File: src/rtl/wb_cmd_master.sv
// ---------------------------------------------------------------------------
// wb_cmd_master
//
// Wishbone classic single-transfer master. Takes one read or write command
// at a time from a valid/ready local port and runs one classic cycle on the
// bus. It handles err/rty/ack responses (priority err > rty > ack), a bounded
// number of retries and a no-response timeout. It reports completion with a
// one-cycle rsp_valid_o pulse and a status code.
//
// Ports
//   wb_clk, wb_rst        clock (rising edge) and asynchronous active-low reset
//   cmd_valid_i/ready_o   command handshake; accept on valid & ready at an edge
//   cmd_we_i/adr_i/dat_i/sel_i  command fields (write flag, address, data, lanes)
//   rsp_valid_o           one-cycle completion pulse
//   rsp_dat_o             read data, updated only by an acked read
//   rsp_status_o          00 ok, 01 err, 10 retry exhausted, 11 timeout
//   wb_adr_o/dat_o/sel_o/we_o  registered copies of the accepted command
//   wb_cyc_o, wb_stb_o    bus cycle / strobe, always equal
//   wb_cti_o, wb_bte_o    tied to classic cycle / linear burst
//   wb_dat_i, wb_ack_i, wb_err_i, wb_rty_i  slave response
// ---------------------------------------------------------------------------
module wb_cmd_master #(
    parameter int dw        = 32,
    parameter int aw        = 32,
    parameter int TIMEOUT   = 16,
    parameter int MAX_RETRY = 3
) (
    input  logic            wb_clk,
    input  logic            wb_rst,
    input  logic            cmd_valid_i,
    output logic            cmd_ready_o,
    input  logic            cmd_we_i,
    input  logic [aw-1:0]   cmd_adr_i,
    input  logic [dw-1:0]   cmd_dat_i,
    input  logic [dw/8-1:0] cmd_sel_i,
    output logic            rsp_valid_o,
    output logic [dw-1:0]   rsp_dat_o,
    output logic [1:0]      rsp_status_o,
    output logic [aw-1:0]   wb_adr_o,
    output logic [dw-1:0]   wb_dat_o,
    output logic [dw/8-1:0] wb_sel_o,
    output logic            wb_we_o,
    output logic            wb_cyc_o,
    output logic            wb_stb_o,
    output logic [2:0]      wb_cti_o,
    output logic [1:0]      wb_bte_o,
    input  logic [dw-1:0]   wb_dat_i,
    input  logic            wb_ack_i,
    input  logic            wb_err_i,
    input  logic            wb_rty_i
);

    localparam int          SW         = dw / 8;
    localparam logic [15:0] TO_LAST    = 16'(TIMEOUT - 1);
    localparam logic [3:0]  RETRY_LAST = 4'(MAX_RETRY);

    localparam logic [1:0] ST_OK      = 2'b00;
    localparam logic [1:0] ST_ERR     = 2'b01;
    localparam logic [1:0] ST_RETRY   = 2'b10;
    localparam logic [1:0] ST_TIMEOUT = 2'b11;

    typedef enum logic [1:0] {
        S_IDLE       = 2'd0,
        S_BUS        = 2'd1,
        S_RETRY_WAIT = 2'd2
    } state_t;

    state_t          r_state;
    state_t          w_state_next;

    logic            r_cmd_ready;
    logic            r_cyc;
    logic            r_rsp_valid;
    logic [dw-1:0]   r_rsp_dat;
    logic [1:0]      r_rsp_status;
    logic [aw-1:0]   r_adr;
    logic [dw-1:0]   r_dat;
    logic [SW-1:0]   r_sel;
    logic            r_we;
    logic [15:0]     r_to_cnt;
    logic [3:0]      r_retry_cnt;

    logic            w_accept;
    logic            w_done;
    logic [1:0]      w_status_next;
    logic            w_capture;
    logic            w_retry_inc;
    logic            w_to_clr;
    logic            w_to_inc;

    // Next-state and per-edge control decisions.
    always_comb begin
        w_state_next  = r_state;
        w_accept      = 1'b0;
        w_done        = 1'b0;
        w_status_next = r_rsp_status;
        w_capture     = 1'b0;
        w_retry_inc   = 1'b0;
        w_to_clr      = 1'b0;
        w_to_inc      = 1'b0;

        case (r_state)
            S_IDLE: begin
                // r_cmd_ready is low in IDLE only for the reset-release cycle.
                if (cmd_valid_i && r_cmd_ready) begin
                    w_accept     = 1'b1;
                    w_state_next = S_BUS;
                end
            end

            S_BUS: begin
                if (wb_err_i) begin
                    w_done        = 1'b1;
                    w_status_next = ST_ERR;
                    w_state_next  = S_IDLE;
                end else if (wb_rty_i) begin
                    if (r_retry_cnt == RETRY_LAST) begin
                        w_done        = 1'b1;
                        w_status_next = ST_RETRY;
                        w_state_next  = S_IDLE;
                    end else begin
                        w_retry_inc  = 1'b1;
                        w_to_clr     = 1'b1;
                        w_state_next = S_RETRY_WAIT;
                    end
                end else if (wb_ack_i) begin
                    w_done        = 1'b1;
                    w_status_next = ST_OK;
                    w_capture     = ~r_we;
                    w_state_next  = S_IDLE;
                end else if (r_to_cnt == TO_LAST) begin
                    w_done        = 1'b1;
                    w_status_next = ST_TIMEOUT;
                    w_state_next  = S_IDLE;
                end else begin
                    w_to_inc = 1'b1;
                end
            end

            S_RETRY_WAIT: begin
                w_state_next = S_BUS;
            end

            default: begin
                w_state_next = S_IDLE;
            end
        endcase
    end

    // State register and all registered outputs. cyc/stb and ready are
    // derived from the next state so they change on the same edge as it.
    always_ff @(posedge wb_clk or negedge wb_rst) begin
        if (!wb_rst) begin
            r_state      <= S_IDLE;
            r_cmd_ready  <= 1'b0;
            r_cyc        <= 1'b0;
            r_rsp_valid  <= 1'b0;
            r_rsp_dat    <= '0;
            r_rsp_status <= ST_OK;
            r_adr        <= '0;
            r_dat        <= '0;
            r_sel        <= '0;
            r_we         <= 1'b0;
            r_to_cnt     <= '0;
            r_retry_cnt  <= '0;
        end else begin
            r_state     <= w_state_next;
            r_cmd_ready <= (w_state_next == S_IDLE);
            r_cyc       <= (w_state_next == S_BUS);
            r_rsp_valid <= w_done;

            if (w_done) begin
                r_rsp_status <= w_status_next;
            end
            if (w_capture) begin
                r_rsp_dat <= wb_dat_i;
            end

            if (w_accept) begin
                r_adr       <= cmd_adr_i;
                r_dat       <= cmd_dat_i;
                r_sel       <= cmd_sel_i;
                r_we        <= cmd_we_i;
                r_to_cnt    <= '0;
                r_retry_cnt <= '0;
            end else begin
                if (w_to_clr) begin
                    r_to_cnt <= '0;
                end else if (w_to_inc) begin
                    r_to_cnt <= r_to_cnt + 16'd1;
                end
                if (w_retry_inc) begin
                    r_retry_cnt <= r_retry_cnt + 4'd1;
                end
            end
        end
    end

    assign cmd_ready_o  = r_cmd_ready;
    assign rsp_valid_o  = r_rsp_valid;
    assign rsp_dat_o    = r_rsp_dat;
    assign rsp_status_o = r_rsp_status;
    assign wb_adr_o     = r_adr;
    assign wb_dat_o     = r_dat;
    assign wb_sel_o     = r_sel;
    assign wb_we_o      = r_we;
    assign wb_cyc_o     = r_cyc;
    assign wb_stb_o     = r_cyc;
    assign wb_cti_o     = 3'b000;
    assign wb_bte_o     = 2'b00;

endmodule
File: config.mk
export PLATFORM = asap7
export DESIGN_NAME = wb_cmd_master
export DESIGN_NICKNAME = d
export VERILOG_FILES = /design/src/rtl/wb_cmd_master.sv
export SDC_FILE = /design/constraint.sdc
export NUM_CORES = 1
export LEC_CHECK = 0
export ABC_AREA = 1
export BUFFER_PORTS_ARGS = -buffer_cell BUFx3_ASAP7_75t_R
export CORE_UTILIZATION = 30
export CORNER = TC
export CTS_BUF_LIST = BUFx16f_ASAP7_75t_R
export CTS_CLUSTER_SIZE = 16
export DETAILED_ROUTE_END_ITERATION = 16
export SYNTH_ARGS = -nofsm -noshare
export SYNTH_HDL_FRONTEND = slang
export SYNTH_SLANG_ARGS = --single-unit
File: constraint.sdc
# times in ps, capacitances in fF
create_clock -name wb_clk -period 685 [get_ports wb_clk]
set_input_delay 102.75 -clock wb_clk [delete_from_list [all_inputs] [get_ports wb_clk]]
set_output_delay 102.75 -clock wb_clk [all_outputs]
set_load 1 [all_outputs]
==> impl_metrics.yaml, run 1 <==
cts:
  cts_made_buffers: 17
  cts-root-buf: "BUFx16f"
  post-cts-setup-buffer-count: 0
  htree_levels: 4
  clockBufferDepth: 2
  postCtsHoldBufs: 0
  clk_latency_ps: 59
  cts_resized: 0
  clkTransAtPathRegs_ps: 11
  clock_sinks: 127
  cts_tree: "built"
worst_hold_path:
  hold_path.class: "flip-flop to flip-flop"
  hp-start: "rsp_status_o[1]"
  holdPathEnd: "rsp_status_o[1]"
  holdPathStages: 1
timing:
  drv_slew: 0
  fin_crit_ps: 396
  maxSlewHeadroom_pct: 37.3
  fmax_mhz: 2530
  final.period_utilization_pct: 57.8
  finClkSkew_ps: 6.11
  fin_ws_ps: 289
  fin_setup_tns_ps: 0
  worst_slew_pin_slew_ps: 201
  rsz0062_at_grt: "no"
  hold_viol: 0
  setup-violations-final: 0
  hold_slack_ps: 56.6
grt:
  grtUsageTotal_pct: 6.55
  grt_max_degree: 106
  use_m2_pct: 15.6
  m3_usage_pct: 11.2
  grt_busiest_layer: "M2"
  grt_pass1_wl_mm: 3.05
  grt_use_m4_pct: 2.47
  grt_pass1_vias: 5903
  overflow: 0
placed_design:
  io_buffers: 213
  place_inst: 1068
  routabilityCongestion: 0.554
  post-place-ws_ps: 237
  place_hpwl_mm: 1.49
drt:
  drc_errors: 0
  num_vias: 6272
  ant_nets: 0
  wl_per_cell_um: 1.78
  avgViaCountPerCell: 5.70
  drt_iter0_drc: 143
  wl_m2_um: 770
  dr_wl_m3_um: 813
  drt_first_pass_iters: 4
  route.m4.wl_um: 225
  routed_wl_mm: 1.97
yosys:
  syn_avg_cell_area_um2: 0.144
  synth_top_cell_area_share_pct: 53.5
  synth_area_leaders: "DFFASRHQNx1, NOR2x1, AO21x1"
  ys_seq_area_share_pct: 53.5
  synthesis.area_um2: 89.9
  yosysWarnings: 1
  synth_cells: 626
  ys_seq_elements: 127
  synth.largest_area_cell: "DFFASRHQNx1"
  yosys.cell_types.count: 29
critical_path:
  worstSetupPathType: "flip-flop to flip-flop"
  cpPeakStageDelay_ps: 87
  startpoint_type: "flip-flop"
  rrSetupSlack_ps: 289
  critPathCaptureType: "flip-flop"
  reg2regPathDepth: 7
  rr_startpoint: "r_retry_cnt[0]"
  critPathTopFamily: "compound AO/OA/AOI/OAI gates"
  cp.required_ps: 718
  path_buf_inv: 1
  cp_cell_sequence: "NOR2x1 -> AOI21x1 -> AOI21x1 -> OAI21x1 -> INVx2 -> NAND2x1 -> OAI21x1"
  critPathMaxFanout: 12
  timing.rr.end: "r_to_cnt[9]"
  arrival_ps: 429
  crit_slowest_cell: "OAI21x1"
flow_run:
  maxCapViolCount: 0
power_and_ir_drop:
  leakage_nw: 87.8
  powerDensity_nw_per_um2: 9270
  vdd_drop_max_v: 0.00274
die:
  die_area_um2: 373
  core_area_um2: 294
  initial_core_util_pct: 30.6
  rows: 63
  ios: 219
  die_w_um: 19.3
  die_h_um: 19.3
finish:
  final_common_cell: "BUFx3"
  antenna_cells: 0
  regArea_um2: 48.1
  syn_to_final_growth_pct: 35.6
  fin_cells: 1101
  multi_input_area_um2: 32.3
  layout-drive-gt1-share_pct: 28.3
  num-fill-cells: 1494
  nets: 1069
  final_cell_mix: "BUFx3, INVx1, DFFASRHQNx1, TIEHIx1, NOR2x1"
status:
  status: "completed"
==> registers in the layout, summed over array words and instances, names as in the netlist <==
register      flops
rsp_dat_o        32
wb_adr_o         32
wb_dat_o         32
r_to_cnt         16
r_retry_cnt       4
wb_sel_o          4
rsp_status_o      2
cmd_ready_o       1
r_state           1
rsp_valid_o       1
wb_cyc_o          1
wb_we_o           1
==> kinds of logic (layout without fill, tap and decap cells) <==
group / count (synthesis) / after routing / synth area share (%)
simple gates: 184 / 184 / 19.2
compound gates: 144 / 144 / 16.2
xor+xnor: 3 / 3 / 0.535
buf+inv: 166 / 385 / 10.4
other cells: 2 / 132 / 0.0973
flops: 127 / 127 / 53.5
==> report_power, final <==
part	internal, mW	switching [mW]
Clock	0.176	0.105
Sequential	0.344	0.0702
Combinational	0.234	0.201
==> worst max-delay path by stage <==
| stage | start | end | slack (ps) | cells past startpoint |
|---|---|---|---|---|
| after floorplan | wb_err_i | r_to_cnt[9] | 400 | 8 |
| after global placement | wb_err_i | r_to_cnt[11] | 240 | 9 |
| after detailed placement | wb_err_i | r_to_cnt[11] | 237 | 9 |
| after CTS | r_retry_cnt[0] | r_to_cnt[9] | 284 | 7 |
| after global routing | r_retry_cnt[0] | r_to_cnt[12] | 267 | 7 |
| final | r_retry_cnt[0] | r_to_cnt[9] | 289 | 7 |
==> routing by layer <==
| metal | share of wire (%) | vias up |
|---|---|---|
| M1 | - | 2426 |
| M2 | 39 | 3344 |
| M3 | 41 | 366 |
| M4 | 11 | 136 |
| M5 | 7.9 | 0 |
| M6 | 0 | 0 |
| M7 | 0 | - |
==> synthesized netlist by cell type <==
cell / instances
AO21x1: 78
TIEHIx1: 1
NOR3x1: 1
AOI21x1: 45
DFFASRHQNx1: 127
AOI22x1: 1
NAND3x1: 6
OAI21x1: 15
NAND2x2: 1
NOR3x2: 1
AND4x2: 1
OA21x2: 4
INVx2: 3
NOR2x1: 121
OR2x2: 2
NOR2x2: 6
OR5x2: 1
AND3x1: 7
AOI211x1: 1
BUFx6f: 4
BUFx2: 18
INVx1: 131
AND2x2: 5
BUFx12f: 4
BUFx3: 5
TIELOx1: 1
INVx4: 1
NAND2x1: 32
XOR2x2: 3
==> metrics by stage <==
stage	instance area, um^2	utilization (%)	power, mW
after floorplan	95.6	-	0.673
after global placement	115	39.1	0.850
after detailed placement	115	39.1	0.855
after CTS	122	41.3	1.14
after global routing	122	41.5	1.18
final	122	41.5	1.13
==> cell type report <==
type	count	share of cell area, %
tie	132	4.73
tap	126	3.01
multi-input combinational	331	26.5
clock buffer	17	4.47
timing repair buffer	218	16.1
inverter	135	4.91
clock inverter	15	0.837
sequential	127	39.5
Note: power is estimated with default switching activity, not from simulation.
==> inputs of run 2 (changes only) <==
==> constraint.sdc (replaced) <==
# times in ps, capacitances in fF
create_clock -name wb_clk -period 320 [get_ports wb_clk]
set_input_delay 48 -clock wb_clk [delete_from_list [all_inputs] [get_ports wb_clk]]
set_output_delay 48 -clock wb_clk [all_outputs]
set_load 1 [all_outputs]
==> impl_metrics.yaml, run 2 (synthesized netlist as in run 1, its figures left out) <==
finish:
  final_cell_mix: "BUFx3, INVx1, DFFASRHQNx1, TIEHIx1, NOR2x1"
  final_common_cell: "BUFx3"
  nets: 1074
  syn_to_final_growth_pct: 36.2
  design_area_um2: 123
  layout-drive-gt1-share_pct: 28.7
  fin_cells: 1106
  antenna_cells: 0
status:
  violations: "negative hold slack"
  status: "finished, violations left"
cts:
  cts_resized: 0
  clkTransAtPathRegs_ps: 12
  post-cts-setup-buffer-count: 0
  cts_made_buffers: 17
  htree_levels: 4
  cts_tree: "built"
  cts-root-buf: "BUFx16f"
  postCtsHoldBufs: 0
  clockBufferDepth: 2
  clk_latency_ps: 59
  clock_sinks: 127
placed_design:
  place_inst: 1074
  post-place-ws_ps: 37.9
  routabilityCongestion: 0.554
  place_hpwl_mm: 1.49
  place_area_um2: 116
  io_buffers: 213
critical_path:
  worstSetupPathType: "flip-flop to flip-flop"
  cp.required_ps: 357
  critPathMaxFanout: 11
  critPathLaunch: "r_to_cnt[0]"
  crit_end: "r_to_cnt[10]"
  timing.rr.end: "r_to_cnt[10]"
  arrival_ps: 321
  rrSetupSlack_ps: 36
  reg2regPathDepth: 8
  critPathCaptureType: "flip-flop"
  rr_startpoint: "r_to_cnt[0]"
  startpoint_type: "flip-flop"
drt:
  num_vias: 6095
  ant_nets: 0
  dr_wl_m3_um: 805
  route.m4.wl_um: 227
  drc_errors: 0
  routed_wl_mm: 1.93
  avgViaCountPerCell: 5.51
  drt_first_pass_iters: 3
  drt_iter0_drc: 129
  wl_m2_um: 746
  wl_per_cell_um: 1.75
die:
  die_w_um: 19.3
  ios: 219
  die_h_um: 19.3
  die_area_um2: 373
  core_area_um2: 294
  initial_core_util_pct: 30.6
  rows: 63
timing:
  fin_ws_ps: 36.1
  hold_slack_ps: -0.470
  setup-violations-final: 0
  maxSlewHeadroom_pct: 54.6
  finClkSkew_ps: 5.82
  fin_setup_tns_ps: 0
  final.period_utilization_pct: 88.7
  fmax_mhz: 3520
  fin_crit_ps: 284
  rsz0062_at_grt: "no"
  worst_slew_pin_slew_ps: 145
  hold_viol: 1
  drv_slew: 0
flow_run:
  maxCapViolCount: 0
power_and_ir_drop:
  powerDensity_nw_per_um2: 19700
  leakage_nw: 88.8
  vdd_drop_max_v: 0.00605
grt:
  grt_pass1_vias: 5802
  overflow: 0
  grt_pass1_wl_mm: 2.99
  grtUsageTotal_pct: 6.40
  grt_max_degree: 143
worst_hold_path:
  hold_path.class: "primary input to asynchronous set/reset pin"
[run 2: layout make-up]
class | instances | area [um^2]
inverters | 135 | 5.99
tie cells | 132 | 5.77
clock buffers | 17 | 5.45
fillers | 1554 | 171
well taps | 126 | 3.67
multi-input cells | 331 | 32.3
clock inverters | 15 | 0.991
repair buffers | 223 | 20.1
flip-flops and latches | 127 | 48.1
[run 2: how the worst min path moves through the flow]
stage          slack (ps)         endpoint  depth (start not counted)       startpoint
2_1_floorplan          27      cmd_ready_o                          0           wb_rst
3_3_place_gp           57  rsp_status_o[0]                          1  rsp_status_o[0]
3_5_place_dp           58  rsp_status_o[0]                          1  rsp_status_o[0]
4_1_cts                 2    rsp_dat_o[30]                          3     wb_dat_i[30]
5_1_grt              0.08     wb_adr_o[24]                          1           wb_rst
6_report             -0.5     wb_adr_o[24]                          1           wb_rst
[run 2: critical path, stage by stage, from the launching register on]
cell	delay (ps)
DFFASRHQNx1	75
NOR2x2	29
AND2x2	32
NAND2x1	15
OAI21x1	19
OAI21x1	21
BUFx3	37
AOI21x1	16
NOR2x1	14
[run 2: per-layer routing]
layer  up-vias  track usage [%]  part of all wire [%]
M5           0             3.29                   7.7
M1        2436                -                     -
M3         322             11.1                    42
M7           -                0                     0
M2        3207             14.8                    39
M6           0                0                     0
M4         130             2.79                    12
[run 2: stage by stage]
| stage | power [mW] | utilization, % |
|---|---|---|
| 2_1_floorplan | 1.44 | - |
| 3_3_place_gp | 1.83 | 39.5 |
| 3_5_place_dp | 1.84 | 39.5 |
| 4_1_cts | 2.44 | 41.7 |
| 5_1_grt | 2.51 | 41.7 |
| 6_report | 2.42 | 41.7 |
[run 2: power by group]
part           internal, mW  leakage (nW)  total (mW)  switching [mW]
Combinational         0.503          57.3       0.932           0.429
Clock                 0.376          9.67       0.596           0.220
Sequential            0.737          21.8       0.888           0.151
==> inputs of run 3 (changes only) <==
==> constraint.sdc (replaced) <==
# times in ps, capacitances in fF
create_clock -name wb_clk -period 370 [get_ports wb_clk]
set_input_delay 55.5 -clock wb_clk [delete_from_list [all_inputs] [get_ports wb_clk]]
set_output_delay 55.5 -clock wb_clk [all_outputs]
set_load 1 [all_outputs]
==> impl_metrics.yaml, run 3 (synthesized netlist as in run 1, its figures left out) <==
drt:
  drt_first_pass_iters: 2
  num_vias: 6157
  ant_nets: 0
  drt_iter0_drc: 117
  wl_per_cell_um: 1.77
  routed_wl_mm: 1.95
  drc_errors: 0
  avgViaCountPerCell: 5.58
timing:
  drv_slew: 0
  hold_viol: 0
  rsz0062_at_grt: "no"
  worst_slew_pin_slew_ps: 186
  fin_ws_ps: 72.3
  fin_crit_ps: 298
  maxSlewHeadroom_pct: 41.9
  fmax_mhz: 3360
  fin_setup_tns_ps: 0
  finClkSkew_ps: 5.79
  final.period_utilization_pct: 80.5
  setup-violations-final: 0
cts:
  cts_resized: 0
  postCtsHoldBufs: 0
  cts_tree: "built"
  clockBufferDepth: 2
  cts_made_buffers: 17
  post-cts-setup-buffer-count: 0
  htree_levels: 4
  clk_latency_ps: 60
  clock_sinks: 127
  cts-root-buf: "BUFx16f"
  clkTransAtPathRegs_ps: 13
placed_design:
  routabilityCongestion: 0.544
  io_buffers: 213
  place_hpwl_mm: 1.48
  post-place-ws_ps: 72.5
critical_path:
  cp.required_ps: 409
  critPathMaxFanout: 8
  critPathLaunch: "r_to_cnt[0]"
  cp_cell_sequence: "NOR2x2 -> AND2x2 -> NAND2x1 -> OAI21x1 -> OAI21x1 -> BUFx3 -> AOI21x1 -> NOR2x1"
  worstSetupPathType: "flip-flop to flip-flop"
  arrival_ps: 336
  rr_startpoint: "r_to_cnt[0]"
  critPathCaptureType: "flip-flop"
  cpMostUsedCell: "OAI21x1"
  rrSetupSlack_ps: 72
  timing.rr.end: "r_to_cnt[7]"
  crit_slowest_cell: "DFFASRHQNx1"
  startpoint_type: "flip-flop"
  reg2regPathDepth: 8
  cpPeakStageDelay_ps: 75
  crit_end: "r_to_cnt[7]"
power_and_ir_drop:
  vdd_drop_max_v: 0.00553
  p_total_mw: 2.13
  powerDensity_nw_per_um2: 17200
  leakage_nw: 88.7
finish:
  nets: 1072
  final_cell_mix: "BUFx3, INVx1, DFFASRHQNx1, TIEHIx1, NOR2x1"
  layout-drive-gt1-share_pct: 28.6
  antenna_cells: 0
  syn_to_final_growth_pct: 37.5
  final_common_cell: "BUFx3"
  num-fill-cells: 1512
worst_hold_path:
  hold_path.class: "primary input to flip-flop"
  hp-start: "wb_dat_i[30]"
grt:
  grt_pass1_vias: 5863
  grt_max_degree: 143
  grtUsageTotal_pct: 6.47
  overflow: 0
  grt_pass1_wl_mm: 3.03
die:
  ios: 219
  core_area_um2: 294
  die_area_um2: 373
  initial_core_util_pct: 30.6
  rows: 63
  die_h_um: 19.3
  die_w_um: 19.3
flow_run:
  maxCapViolCount: 0
status:
  status: "completed"
run 3: how the worst min path moves through the flow:
stage	endpoint	slack (ps)	cells past startpoint
6_report	rsp_dat_o[30]	13	3
4_1_cts	rsp_dat_o[1]	10	3
3_3_place_gp	rsp_status_o[1]	57	1
3_5_place_dp	rsp_status_o[1]	57	1
2_1_floorplan	cmd_ready_o	34	0
5_1_grt	rsp_dat_o[1]	9	3
run 3: stage by stage:
stage               hold WS (ps)  std cells  util [%]  cell area, um^2
floorplan                   34.3        756         -             95.6
finish                      13.4       1104      42.1              124
CTS                         10.1       1104      42.1              124
detailed placement          57.4       1072      39.3              116
global placement            56.6       1072      39.3              116
global route                9.41       1104      42.1              124
run 3: cell type report:
class                           count  area, um^2  share of cell area (%)
Sequential cell                   127        48.1                    38.9
Multi-Input combinational cell    331        32.3                    26.1
Inverter                          135        5.99                    4.85
Tap cell                          126        3.67                    2.97
Timing Repair Buffer              221        19.7                    15.9
Clock buffer                       17        5.45                    4.41
Tie cell                          132        5.77                    4.67
Clock inverter                     15        2.61                    2.11
run 3: per-layer routing:
metal | vias up | wire (um) | track usage [%]
M1 | 2432 | - | -
M5 | 0 | 135 | 2.89
M3 | 329 | 830 | 11.3
M2 | 3264 | 753 | 15.0
M6 | 0 | 0 | 0
M4 | 132 | 231 | 2.99
M7 | - | 0 | 0
run 3: power by group:
part           internal, mW  switching [mW]
logic                 0.430           0.370
clock network         0.339           0.226
registers             0.637           0.130
total                  1.41           0.726
run 3: critical path: cells and delay by family, from the launching register on:
kind            cells  cell delay [ps]
simple gates        4               89
flops               1               75
compound gates      3               69
buf+inv             1               40
